$ cat config.mk
export PLATFORM = asap7
export DESIGN_NAME = mem_access_arbiter
export DESIGN_NICKNAME = d
export VERILOG_FILES = /design/src/rtl/mem_access_arbiter.sv
export SDC_FILE = /design/constraint.sdc
export NUM_CORES = 1
export LEC_CHECK = 0
export BUFFER_PORTS_ARGS = -buffer_cell BUFx3_ASAP7_75t_R
export CORE_MARGIN = 2
export CORE_UTILIZATION = 25
export CORNER = BC
export CTS_CLUSTER_SIZE = 40
export DETAILED_ROUTE_END_ITERATION = 12
export PLACE_DENSITY = 0.52
export SETUP_SLACK_MARGIN = 20.0
export SKIP_LAST_GASP = 1
export SYNTH_ARGS = -nofsm -noshare
export SYNTH_HDL_FRONTEND = slang
export SYNTH_SLANG_ARGS = --single-unit
$ cat constraint.sdc
# times in ps, capacitances in fF
create_clock -name clk -period 205 [get_ports clk]
set_input_delay 20.5 -clock clk [delete_from_list [all_inputs] [get_ports clk]]
set_output_delay 20.5 -clock clk [all_outputs]
set_load 1 [all_outputs]
$ cat src/rtl/mem_access_arbiter.sv
// mem_access_arbiter: sequences the shared memory port of the multicycle CPU.
// Three requesters (fetch, data, exception vector) compete for the port.
// Each access holds the address selector for WAIT_CYCLES cycles and is
// followed by a one-cycle acknowledge to the winner.
// Optional build macro: MEM_ARB_ROUND_ROBIN_EN resolves fetch/data ties
// round-robin instead of the fixed data-over-fetch priority.
//
// state  | meaning
// IDLE   | port free, requests sampled and the winner granted
// ACCESS | address/strobe held, wait counter running down
// RESP   | one-cycle ack to the latched winner

module mem_access_arbiter #(
    parameter int unsigned WAIT_CYCLES = 2
) (
    input  logic       clk,
    input  logic       reset,
    input  logic       req_fetch,
    input  logic       req_data,
    input  logic       data_we,
    input  logic       req_exc,
    input  logic [1:0] exc_code,
    output logic [2:0] iord_sel,
    output logic       mem_wr,
    output logic       ack_fetch,
    output logic       ack_data,
    output logic       ack_exc,
    output logic       busy
);

    typedef enum logic [1:0] {IDLE, ACCESS, RESP} state_t;
    typedef enum logic [1:0] {W_FETCH, W_DATA, W_EXC} win_t;

    localparam logic [3:0] CNT_LOAD = 4'(WAIT_CYCLES - 1);

    state_t     state_q, state_d;
    win_t       win_q, win_d;
    logic [3:0] cnt_q, cnt_d;
    logic [2:0] sel_q, sel_d;
    logic       wr_q, wr_d;
    logic       pick_data;

`ifdef MEM_ARB_ROUND_ROBIN_EN
    // ptr_q = 0 means fetch wins the next fetch/data tie
    logic ptr_q, ptr_d;

    // round-robin pointer, flipped by every fetch or data grant
    always_ff @(posedge clk) begin
        if (!reset) ptr_q <= 1'b0;
        else        ptr_q <= ptr_d;
    end

    // tie between fetch and data follows the pointer
    always_comb begin
        ptr_d     = ptr_q;
        pick_data = req_data && (!req_fetch || ptr_q);
        if (state_q == IDLE && !req_exc && (req_data || req_fetch))
            ptr_d = ~ptr_q;
    end
`else
    // data always beats fetch
    always_comb begin
        pick_data = req_data;
    end
`endif

    // state and datapath registers; reset aborts any access in flight
    always_ff @(posedge clk) begin
        if (!reset) begin
            state_q <= IDLE;
            win_q   <= W_FETCH;
            cnt_q   <= 4'd0;
            sel_q   <= 3'd0;
            wr_q    <= 1'b0;
        end else begin
            state_q <= state_d;
            win_q   <= win_d;
            cnt_q   <= cnt_d;
            sel_q   <= sel_d;
            wr_q    <= wr_d;
        end
    end

    // next-state, grant and wait-counter logic
    always_comb begin
        state_d = state_q;
        win_d   = win_q;
        cnt_d   = cnt_q;
        sel_d   = sel_q;
        wr_d    = 1'b0;
        case (state_q)
            IDLE: begin
                if (req_exc || req_data || req_fetch) begin
                    state_d = ACCESS;
                    cnt_d   = CNT_LOAD;
                    if (req_exc) begin
                        win_d = W_EXC;
                        case (exc_code)
                            2'd0:    sel_d = 3'd2;
                            2'd1:    sel_d = 3'd3;
                            default: sel_d = 3'd4;
                        endcase
                    end else if (pick_data) begin
                        win_d = W_DATA;
                        sel_d = 3'd1;
                        wr_d  = data_we;
                    end else begin
                        win_d = W_FETCH;
                        sel_d = 3'd0;
                    end
                end
            end
            ACCESS: begin
                if (cnt_q == 4'd0) state_d = RESP;
                else               cnt_d   = cnt_q - 4'd1;
            end
            RESP: begin
                state_d = IDLE;
            end
            default: begin
                state_d = IDLE;
            end
        endcase
    end

    assign iord_sel  = sel_q;
    assign mem_wr    = wr_q;
    assign busy      = (state_q != IDLE);
    assign ack_fetch = (state_q == RESP) && (win_q == W_FETCH);
    assign ack_data  = (state_q == RESP) && (win_q == W_DATA);
    assign ack_exc   = (state_q == RESP) && (win_q == W_EXC);

endmodule

# Word level (Yosys, flattened, before mapping)
# Index checks and enable logic that the tools add are counted.
[totals] regBits=12 wordCells=44
[classes] n_addsub=1 eq_ne=8 mux=11 bitwise=4 reduce_logical=15
[ops] cell="$mux 4" count=2
[ops] cell="$pmux 4 s2" count=1
[ops] cell="$eq 2x1->1 const B" count=3
[ops] cell="$logic_not 2->1" count=3
[ops] cell="$mux 2" count=3
[ops] cell="$ne 2x2->1 const B" count=3
[ops] cell="$pmux 3 s2" count=1
[ops] cell="$reduce_or 5->1" count=1
[ops] cell="$eq 2x2->1 const B" count=2
[ops] cell="$logic_not 4->1" count=1
[ops] cell="$not 1->1" count=4
[ops] cell="$pmux 2 s2" count=1
[ops] cell="$reduce_and 2->1" count=2
[ops] cell="$reduce_bool 2->1" count=2
[ops] cell="$sub 4x1->4 const B" count=1
[ops] cell="$logic_and 1x1->1" count=3
[ops] cell="$mux 3" count=1
[ops] cell="$reduce_and 3->1" count=1
[ops] cell="$logic_or 1x1->1" count=2
[ops] cell="$mux 1" count=2

# Depth between registers and ports, before layout
# Gate-level depths: netlist of run 1.
[logic_depth] word_depth=4 mapped_depth=5 depth_no_buf=4

# Worst setup path after synthesis of run 1
# Ideal clock, no wire load.
[synth_path] kind="flip-flop to output port" from="reg state_q[1]" to="out ack_data" arrival_ps=113.4 required_time_ps=184.5 slack_ps=71.1 stages_incl_launch_ff=4 n_path_buf=0 cell_sequence="DFFHQNx1 -> INVx1 -> AND2x2 -> AND3x1"
[synth_via] elab_chain_cells=2
[synth_lines] item="start, declared" line_no="36" rtl="state_t state_q, state_d;"
[synth_lines] item="start signal, assigned" line_no="76" rtl="state_q <= state_d;"
[synth_lines] item="$eq 2x2->1" line_no="130" rtl="assign ack_data = (state_q == RESP) && (win_q == W_DATA);"
[synth_lines] item="$logic_and 1x1->1" line_no="130"
[synth_lines] item="end, declared" line_no="26" rtl="output logic ack_data,"
# Every way passes these cells.

# Worst setup path after layout of run 1
[layout_path] from="reg state_q[1]" to="out ack_exc"
[layout_via] elab_chain_cells=2
[layout_lines] item="$eq 2x2->1" line_no="131" rtl="assign ack_exc = (state_q == RESP) && (win_q == W_EXC);"
[layout_lines] item="$logic_and 1x1->1" line_no="131"
[layout_lines] item="end, declared" line_no="27" rtl="output logic ack_exc,"
# Every way passes these cells.

==> metrics.txt, run 1 <==
Tot GR Track Use 2.29%; Hold Path Depth 2; max-cap viol count 0; clock transition at the registers of the reported paths 18 ps; endpoint class of the critical path primary output; layout cell share with drive strength beyond 1 50.5%; achievable frequency 5.67 GHz; worst reg2reg startpoint state_q[0]; ratio of total power to cell area between 20000 and 25000 mW/mm^2; drt initial violations 3; GPL Wtd Cong around 0.47; CTS H-tree depth 1; Slew @ Worst Pin 58.7 ps; most common cell after layout, fill and taps aside BUFx3; Worst-Skew Late Latency between 30 and 40 ps; startpoint kind of the worst setup timing path register; cell types with the largest area share after synthesis DFFHQNx1 37%, OA21x2 7.5%, INVx1 6.9%; number of remaining DRC errors 0; total instance count after detailed placement 130; Worst Setup SP state_q[1]; final worst path period share 86.0%; post-synthesis cell type count 25; end of the worst register-to-register path cnt_q[2]; half-perimeter wire length after detailed placement 150 microns; synthesis-stage register bit count 12; area grow syn2layout 27.9%; HP Class input pin to register; number of fill cells in the layout approximately 190; Critical Path AT ~160 ps; shortest period the worst path allows roughly 180 ps; count of buffers inserted at the top-level ports 15; Max clock buf depth 2; routed length per placed instance between 1 and 1.5 microns; peak ir drop on the vdd network 3.96 mV; number of clock sinks 12; final-report setup violation count 0; Initial Utilization 26.4%; warning count from the yosys run 1; remaining number of nets flagged by the antenna check after routing 0; Avg Cell Area, Syn roughly 0.13 sq um; DRT Pass-1 Iters 3; worst max-slew margin expressed relative to the limit about four fifths; CTS tree built; total count of hold-check failures in the final report 0; maximum clock skew at final layout about 2 ps; number of cell instances on the worst register-to-register path 3; DIE AREA 104 sq um; core region area 36.2 sq um; pin count of the biggest net entering global routing 16; number of pins with negative max-slew slack in the final report 0; Net Count, Synth 82; hold wc startpoint reset; post-detailed-routing wire length between 150 and 200 microns; x dimension of the die 10.2 microns; outcome completed; number of buffers inserted during clock tree synthesis 3; most frequent cells in the layout 15 x BUFx3, 14 x INVx1, 11 x DFFHQNx1, 7 x AND2x2, 7 x OA21x2; WS Path Type register to primary output; number of rows in the core area 22; number of buffers inserted by post-CTS setup repair 0; via/cell ratio between 5 and 6; reg-to-reg setup timing slack between 50 and 60 ps; total negative slack for setup checks 0 ps; leakage dissipation 7.41 nW; Critical Path Fanout Max 7; area share of the largest cell type after synthesis 36.6%; Diodes inserted 0; number of standard cells after synthesis 74; Layout Nets 100; first-pass GRT wire length 297 microns; via count of the routed design 689; via count of the first global-routing pass 663; master cell of the clock root buffer BUFx2; Remaining Overflow, GRT 0; RSZ-0062 raised after global routing false; number of cells in the finished layout apart from fillers 135; total I/O pin count 16; destination of the worst hold path iord_sel[1]; Mapped Area 9.56 sq um; chip height a little over 10 microns; post-synthesis cell type with the largest combined area DFFHQNx1; data required time at the worst endpoint 185 ps; sequential element share of the synthesized area 36.6%
layer usage:
layer  vias to the layer above  wire length [microns]  track usage [%]
M7                           -                      0                0
M6                           0                      0                0
M5                           0                     19             1.11
M4                          14                     12             1.60
M3                          31                     78             3.79
M2                         355                     73             4.85
M1                         289                      -                -
critical path, cell delays in order (launching register included):
cell and delay (ps):
DFFHQNx2 55, INVx2 18, AND2x2 20, AND3x1 18, BUFx3 13
stage by stage:
stage / power, mW / util [%] / hold WS (ps) / worst slack, ps / instance area [sq um]
final: 0.249 / 33.7 / 9.42 / 28.7 / 12.2
after global routing: 0.257 / 33.7 / 8.83 / 22.5 / 12.2
after CTS: 0.252 / 33.7 / 9.13 / 27.3 / 12.2
after detailed placement: 0.189 / 32.5 / 34.7 / 51.2 / 11.8
after global placement: 0.189 / 32.5 / 34.7 / 54.0 / 11.8
after floorplan: 0.177 / - / 23.4 / 71.1 / 9.56
worst max path at each step:
stage / to / cells past startpoint
6_report: ack_exc / 4
3_3_place_gp: ack_fetch / 4
5_1_grt: ack_data / 4
3_5_place_dp: ack_data / 4
4_1_cts: ack_data / 4
2_1_floorplan: ack_data / 3
what timing repair did:
item	in CTS	in global routing
hold buffers	1	0
gates resized for setup	2	0
endpoints found under the hold margin	1	0
endpoints found under the setup margin	3	0
cell usage after synthesis, drive strengths merged:
cell	n
AND2	8
AND3	4
AND4	5
AND5	2
AO21	1
AO221	1
AO31	1
AOI211	1
BUF	3
DFFHQN	12
INV	16
NAND2	2
NOR3	2
OA21	7
OA211	2
OA31	2
OAI21	1
OR3	2
OR4	1
OR5	1
flip-flops by register name (all words and copies together), names as in the netlist:
| name | cells |
|---|---|
| win_q | 2 |
| iord_sel | 3 |
| state_q | 2 |
| cnt_q | 4 |
| mem_wr | 1 |
final cells by class:
class | count | area, sq um | share of cell area, %
multi-input combinational | 43 | 4.93 | 40.3
sequential | 12 | 3.51 | 28.7
tap | 44 | 1.28 | 10.5
inverter | 16 | 0.787 | 6.44
clock buffer | 4 | 0.335 | 2.74
timing repair buffer | 16 | 1.39 | 11.3
power by group:
part           switching [mW]  internal (mW)
clock                  0.0312         0.0314
sequential             0.0114          0.101
combinational          0.0353         0.0382
cell families (layout without fill, tap and decap cells):
logic type | after synthesis | after routing | share of synthesized area (%)
simple gates | 27 | 27 | 29.1
buf+inv | 19 | 36 | 11.9
compound gates | 16 | 16 | 22.4
flops | 12 | 12 | 36.6
No activity file was read; power rests on OpenSTA's default activity.
==> run 2: changes to the inputs <==
--- a/config.mk
+++ b/config.mk
@@ -12,6 +12,7 @@
 export CTS_CLUSTER_SIZE = 40
 export DETAILED_ROUTE_END_ITERATION = 12
 export PLACE_DENSITY = 0.52
+export RECOVER_POWER = 50
 export SETUP_SLACK_MARGIN = 20.0
 export SKIP_LAST_GASP = 1
 export SYNTH_ARGS = -nofsm -noshare
==> run 2 against run 1 <==
Against the previous run:
- clock skew hardly changed
- sequential power is essentially flat
- via count is 1.0% higher
- largest power group unchanged
==> metrics.txt, run 2 (synthesized netlist as in run 1, its figures left out) <==
Initial Utilization approximately a quarter; RSZ-0062 raised after global routing false; via count of the first global-routing pass 663; reported net switching power 0.0760 mW; CTS H-tree depth 1; Remaining Overflow, GRT 0; master cell of the clock root buffer BUFx2; routed length on M3 around 80 microns; Diodes inserted 0; remaining number of nets flagged by the antenna check after routing 0; first-pass GRT wire length roughly 300 microns; final worst path period share around 88%; GPL Wtd Cong between 0.4 and 0.5; drt initial violations 3; CTS tree built; clock transition at the registers of the reported paths 18 ps; data required time at the worst endpoint approximately 180 ps; total count of hold-check failures in the final report 0; max-cap viol count 0; number of pins with negative max-slew slack in the final report 0; HP Class input pin to register; DRT Pass-1 Iters 3; Worst-Skew Late Latency 31 ps; area grow syn2layout 25.8%; ratio of total power to cell area 20200 mW/mm^2; final-report setup violation count 0; post-detailed-routing wire length 186 microns; total internal power 0.167 mW; number of buffers inserted by post-CTS setup repair 0; register bank with the most flops cnt_q; total non-filler cell area in the finished layout 12.0 sq um; Hold Path Depth 2; peak ir drop on the vdd network between 3 and 4 mV; most frequent cells in the layout 15 x INVx1, 11 x DFFHQNx1, 11 x BUFx3, 8 x AND2x2, 8 x BUFx2; number of cells in the finished layout apart from fillers 135; sequential share of power approximately 46%; worst slack on hold paths 9.33 ps; highest metal used M5; via/cell ratio 5.16; Layout Nets 100; via count of the routed design roughly 700; outcome completed; leakage dissipation 7.08 nW; core region area 36.2 sq um; number of buffers inserted during clock tree synthesis 3; Critical Path AT 159 ps; pin count of the biggest net entering global routing 16; total I/O pin count 16; endpoint class of the critical path primary output; count of buffers inserted at the top-level ports 15; Critical Path Fanout Max 9; DIE AREA 104 sq um; total instance count after detailed placement 130; portion of total power attributed to combinational logic approximately 28%; x dimension of the die 10.2 microns; WS Path Type register to primary output; layout cell share with drive strength beyond 1 48.4%; Tot GR Track Use 2.29%; switching part of the total 31.2%; most common cell after layout, fill and taps aside INVx1; placed instance area ~12 sq um; flip-flop count of the largest register after layout 4; Max clock buf depth 2; achievable frequency roughly 5.6 GHz; routed length per placed instance between 1 and 1.5 microns; shortest period the worst path allows 179 ps; M4 Routed Length about 13 microns; chip height 10.2 microns; clock power share 25.8%; M2 Wirelength approximately 71 microns; number of remaining DRC errors 0; number of cell instances on the worst register-to-register path 4; maximum clock skew at final layout 1.98 ps; half-perimeter wire length after detailed placement 150 microns; number of rows in the core area 22; startpoint kind of the worst setup timing path register; worst max-slew margin expressed relative to the limit between 80 and 90%; number of clock sinks 12; total negative slack for setup checks 0 ps; Slew @ Worst Pin 55.3 ps
[run 2: stage by stage]
stage	utilization, %	setup slack (ps)	power, mW
global placement	32.5	54.0	0.189
finish	33.2	25.6	0.243
global route	33.2	18.7	0.251
CTS	33.7	27.3	0.252
detailed placement	32.5	51.2	0.189
floorplan	-	71.1	0.177
[run 2: cell type report]
type                    instances  area, sq um
repair buffers                 16         1.33
clock buffers                   4        0.335
inverters                      16        0.714
flip-flops and latches         12         3.51
well taps                      44         1.28
fillers                       192         24.2
multi-input cells              43         4.86
[run 2: critical path, stage by stage (launching register included)]
cell and delay, ps:
DFFHQNx1 59, AND2x2 30, INVx1 19, BUFx3 18
[run 2: metal layers]
| layer | global-route usage [%] | vias to the layer above |
|---|---|---|
| M2 | 4.85 | 357 |
| M4 | 1.60 | 14 |
| M6 | 0 | 0 |
| M3 | 3.79 | 36 |
| M1 | - | 289 |
| M7 | 0 | - |
| M5 | 1.11 | 0 |
[run 2: repair_timing]
item,CTS,global route
gates resized for setup,2,0
hold buffers,1,0
hold endpoints to repair,1,0
endpoints found under the setup margin,3,0
[run 2: power by group through the flow]
stage | logic [mW] | registers, mW | clock network, mW
2_1_floorplan | 0.0679 | 0.110 | 0
3_3_place_gp | 0.0733 | 0.115 | 0
3_5_place_dp | 0.0736 | 0.115 | 0
4_1_cts | 0.0742 | 0.113 | 0.0650
5_1_grt | 0.0717 | 0.113 | 0.0664
6_report | 0.0682 | 0.112 | 0.0629
[run 2: path summary, 6_finish.rpt]
path / startpoint / end / slack (ps)
worst min register to register: cnt_q[3] / cnt_q[3] / 42
worst max-delay path: state_q[0] / busy / 26
worst min-delay path: reset / iord_sel[1] / 9
worst max register to register: state_q[0] / iord_sel[0] / 49
==> run 3: changes to the inputs <==
==> constraint.sdc (replaced) <==
# times in ps, capacitances in fF
create_clock -name clk -period 205 [get_ports clk]
set_input_delay 20.5 -clock clk [delete_from_list [all_inputs] [get_ports clk]]
set_output_delay 20.5 -clock clk [all_outputs]
set_load 0.5 [all_outputs]
==> run 3 against run 2 <==
Against the previous run:
- first-iteration DRC count rose to 3.7 times the previous value
- power fell by 0.60%
- largest cell class unchanged
- critical path type unchanged
- global-route usage barely moved
- highest routed layer unchanged
==> metrics.txt, run 3 (synthesized netlist as in run 1, its figures left out) <==
pre-CTS setup slack a little over 50 ps; routed length per placed instance 1.34 microns; Tot GR Track Use roughly 2.3%; number of fill cells in the layout 182; switching part of the total 30.8%; final worst path period share approximately 88%; master cell of the clock root buffer BUFx2; placed instance area 11.8 sq um; portion of total power attributed to combinational logic 27.7%; outcome completed; shortest period the worst path allows roughly 180 ps; Critical Path Fanout Max 9; Critical Path, Cell by Cell AND2x2, INVx1, BUFx3; peak ir drop on the vdd network between 3 and 4 mV; total negative slack for setup checks 0 ps; number of remaining DRC errors 0; total count of hold-check failures in the final report 0; clock power share approximately 26%; Worst Setup SP state_q[0]; total non-filler cell area in the finished layout roughly 12 sq um; overall power consumption 0.242 mW; Diodes inserted 0; area grow syn2layout 25.8%; half-perimeter wire length after detailed placement between 100 and 150 microns; max-cap viol count 0; RSZ-0062 raised after global routing false; Slew @ Worst Pin 57.2 ps; Layout Nets 100; via count of the first global-routing pass around 660; count of buffers inserted at the top-level ports 15; x dimension of the die approximately 10 microns; pin count of the biggest net entering global routing 16; end of the worst register-to-register path iord_sel[0]; critical path's top delay family flip-flops; number of pins with negative max-slew slack in the final report 0; final-report setup violation count 0; via/cell ratio ~5.2; remaining number of nets flagged by the antenna check after routing 0; number of buffers and inverters on the critical path 2; via count of the routed design 702; most common cell after layout, fill and taps aside INVx1; chip height a little over 10 microns; layout cell share with drive strength beyond 1 48.4%; ratio of total power to cell area 20100 mW/mm^2; total internal power about 0.17 mW; library cell contributing the largest single delay on the critical path DFFHQNx1; Largest stage delay, worst path between 50 and 60 ps; total I/O pin count 16; first-pass GRT wire length 294 microns; post-detailed-routing wire length about 180 microns; achievable frequency 5.57 GHz; register bank with the most flops cnt_q; maximum clock skew at final layout 1.72 ps; DRT Pass-1 Iters 2; cell depth of the worst setup path 3; clock transition at the registers of the reported paths 17 ps; drt initial violations 11; Critical Path AT 159 ps; number of buffers inserted by post-CTS setup repair 0; GPL Wtd Cong 0.469; CTS tree built; sequential share of power 46.4%; leakage dissipation a little over 7 nW; flip-flop count of the largest register after layout 4; worst reg2reg startpoint state_q[0]; sequential standard cell area 3.51 sq um; startpoint kind of the worst setup timing path register; reported net switching power 0.0745 mW; HP Class input pin to register; number of rows in the core area 22; Max clock buf depth 2; end point of the critical path busy; core region area 36.2 sq um; DIE AREA 104 sq um; Setup WS post-layout 25.4 ps; data required time at the worst endpoint between 150 and 200 ps; number of cell instances on the worst register-to-register path 4; area occupied by multi-input gates roughly 4.9 sq um; Remaining Overflow, GRT 0; reg-to-reg setup timing slack 48 ps; Initial Utilization 26.4%; most frequent cells in the layout 15 x INVx1, 11 x DFFHQNx1, 11 x BUFx3, 8 x AND2x2, 8 x BUFx2; endpoint class of the critical path primary output; number of clock sinks 12; worst max-slew margin expressed relative to the limit 82.1%; Worst-Skew Late Latency around 31 ps; number of buffers inserted during clock tree synthesis 3; CTS H-tree depth 1; WS Path Type register to primary output
==> run 3: how the worst min path moves through the flow <==
stage	start	to	depth (start not counted)
detailed placement	data_we	mem_wr	2
floorplan	data_we	mem_wr	1
finish	reset	iord_sel[1]	2
CTS	reset	iord_sel[2]	2
global route	reset	iord_sel[1]	2
global placement	data_we	mem_wr	2
==> run 3: timing repair <==
action / CTS / global route
endpoints found under the hold margin: 1 / 0
hold buffers: 1 / 0
gates resized for setup: 2 / 0
setup endpoints to repair: 3 / 0
==> run 3: area by class of cell <==
type / count / share of cell area [%]
well taps: 44 / 10.7
flip-flops and latches: 12 / 29.2
clock buffers: 4 / 2.79
repair buffers: 16 / 11.0
inverters: 16 / 5.94
multi-input cells: 43 / 40.4
==> run 3: per-layer routing <==
layer	wire length [microns]	GRT usage (%)
M6	0	0
M7	0	0
M3	73	3.60
M2	71	4.81
M4	15	1.56
M5	20	1.32
==> run 3: power groups by stage <==
stage	clock network (mW)	logic (mW)	registers [mW]
after floorplan	0	0.0671	0.110
final	0.0625	0.0671	0.112
after global placement	0	0.0725	0.115
after global routing	0.0664	0.0705	0.113
after detailed placement	0	0.0725	0.115
after CTS	0.0646	0.0730	0.113
==> run 3: through the flow <==
| step | hold slack (ps) | instances | utilization (%) |
|---|---|---|---|
| after floorplan | 23.4 | 74 | - |
| after global placement | 34.7 | 130 | 32.5 |
| after detailed placement | 34.9 | 130 | 32.5 |
| after CTS | 8.75 | 135 | 33.7 |
| after global routing | 9.01 | 135 | 33.2 |
| final | 9.82 | 135 | 33.2 |
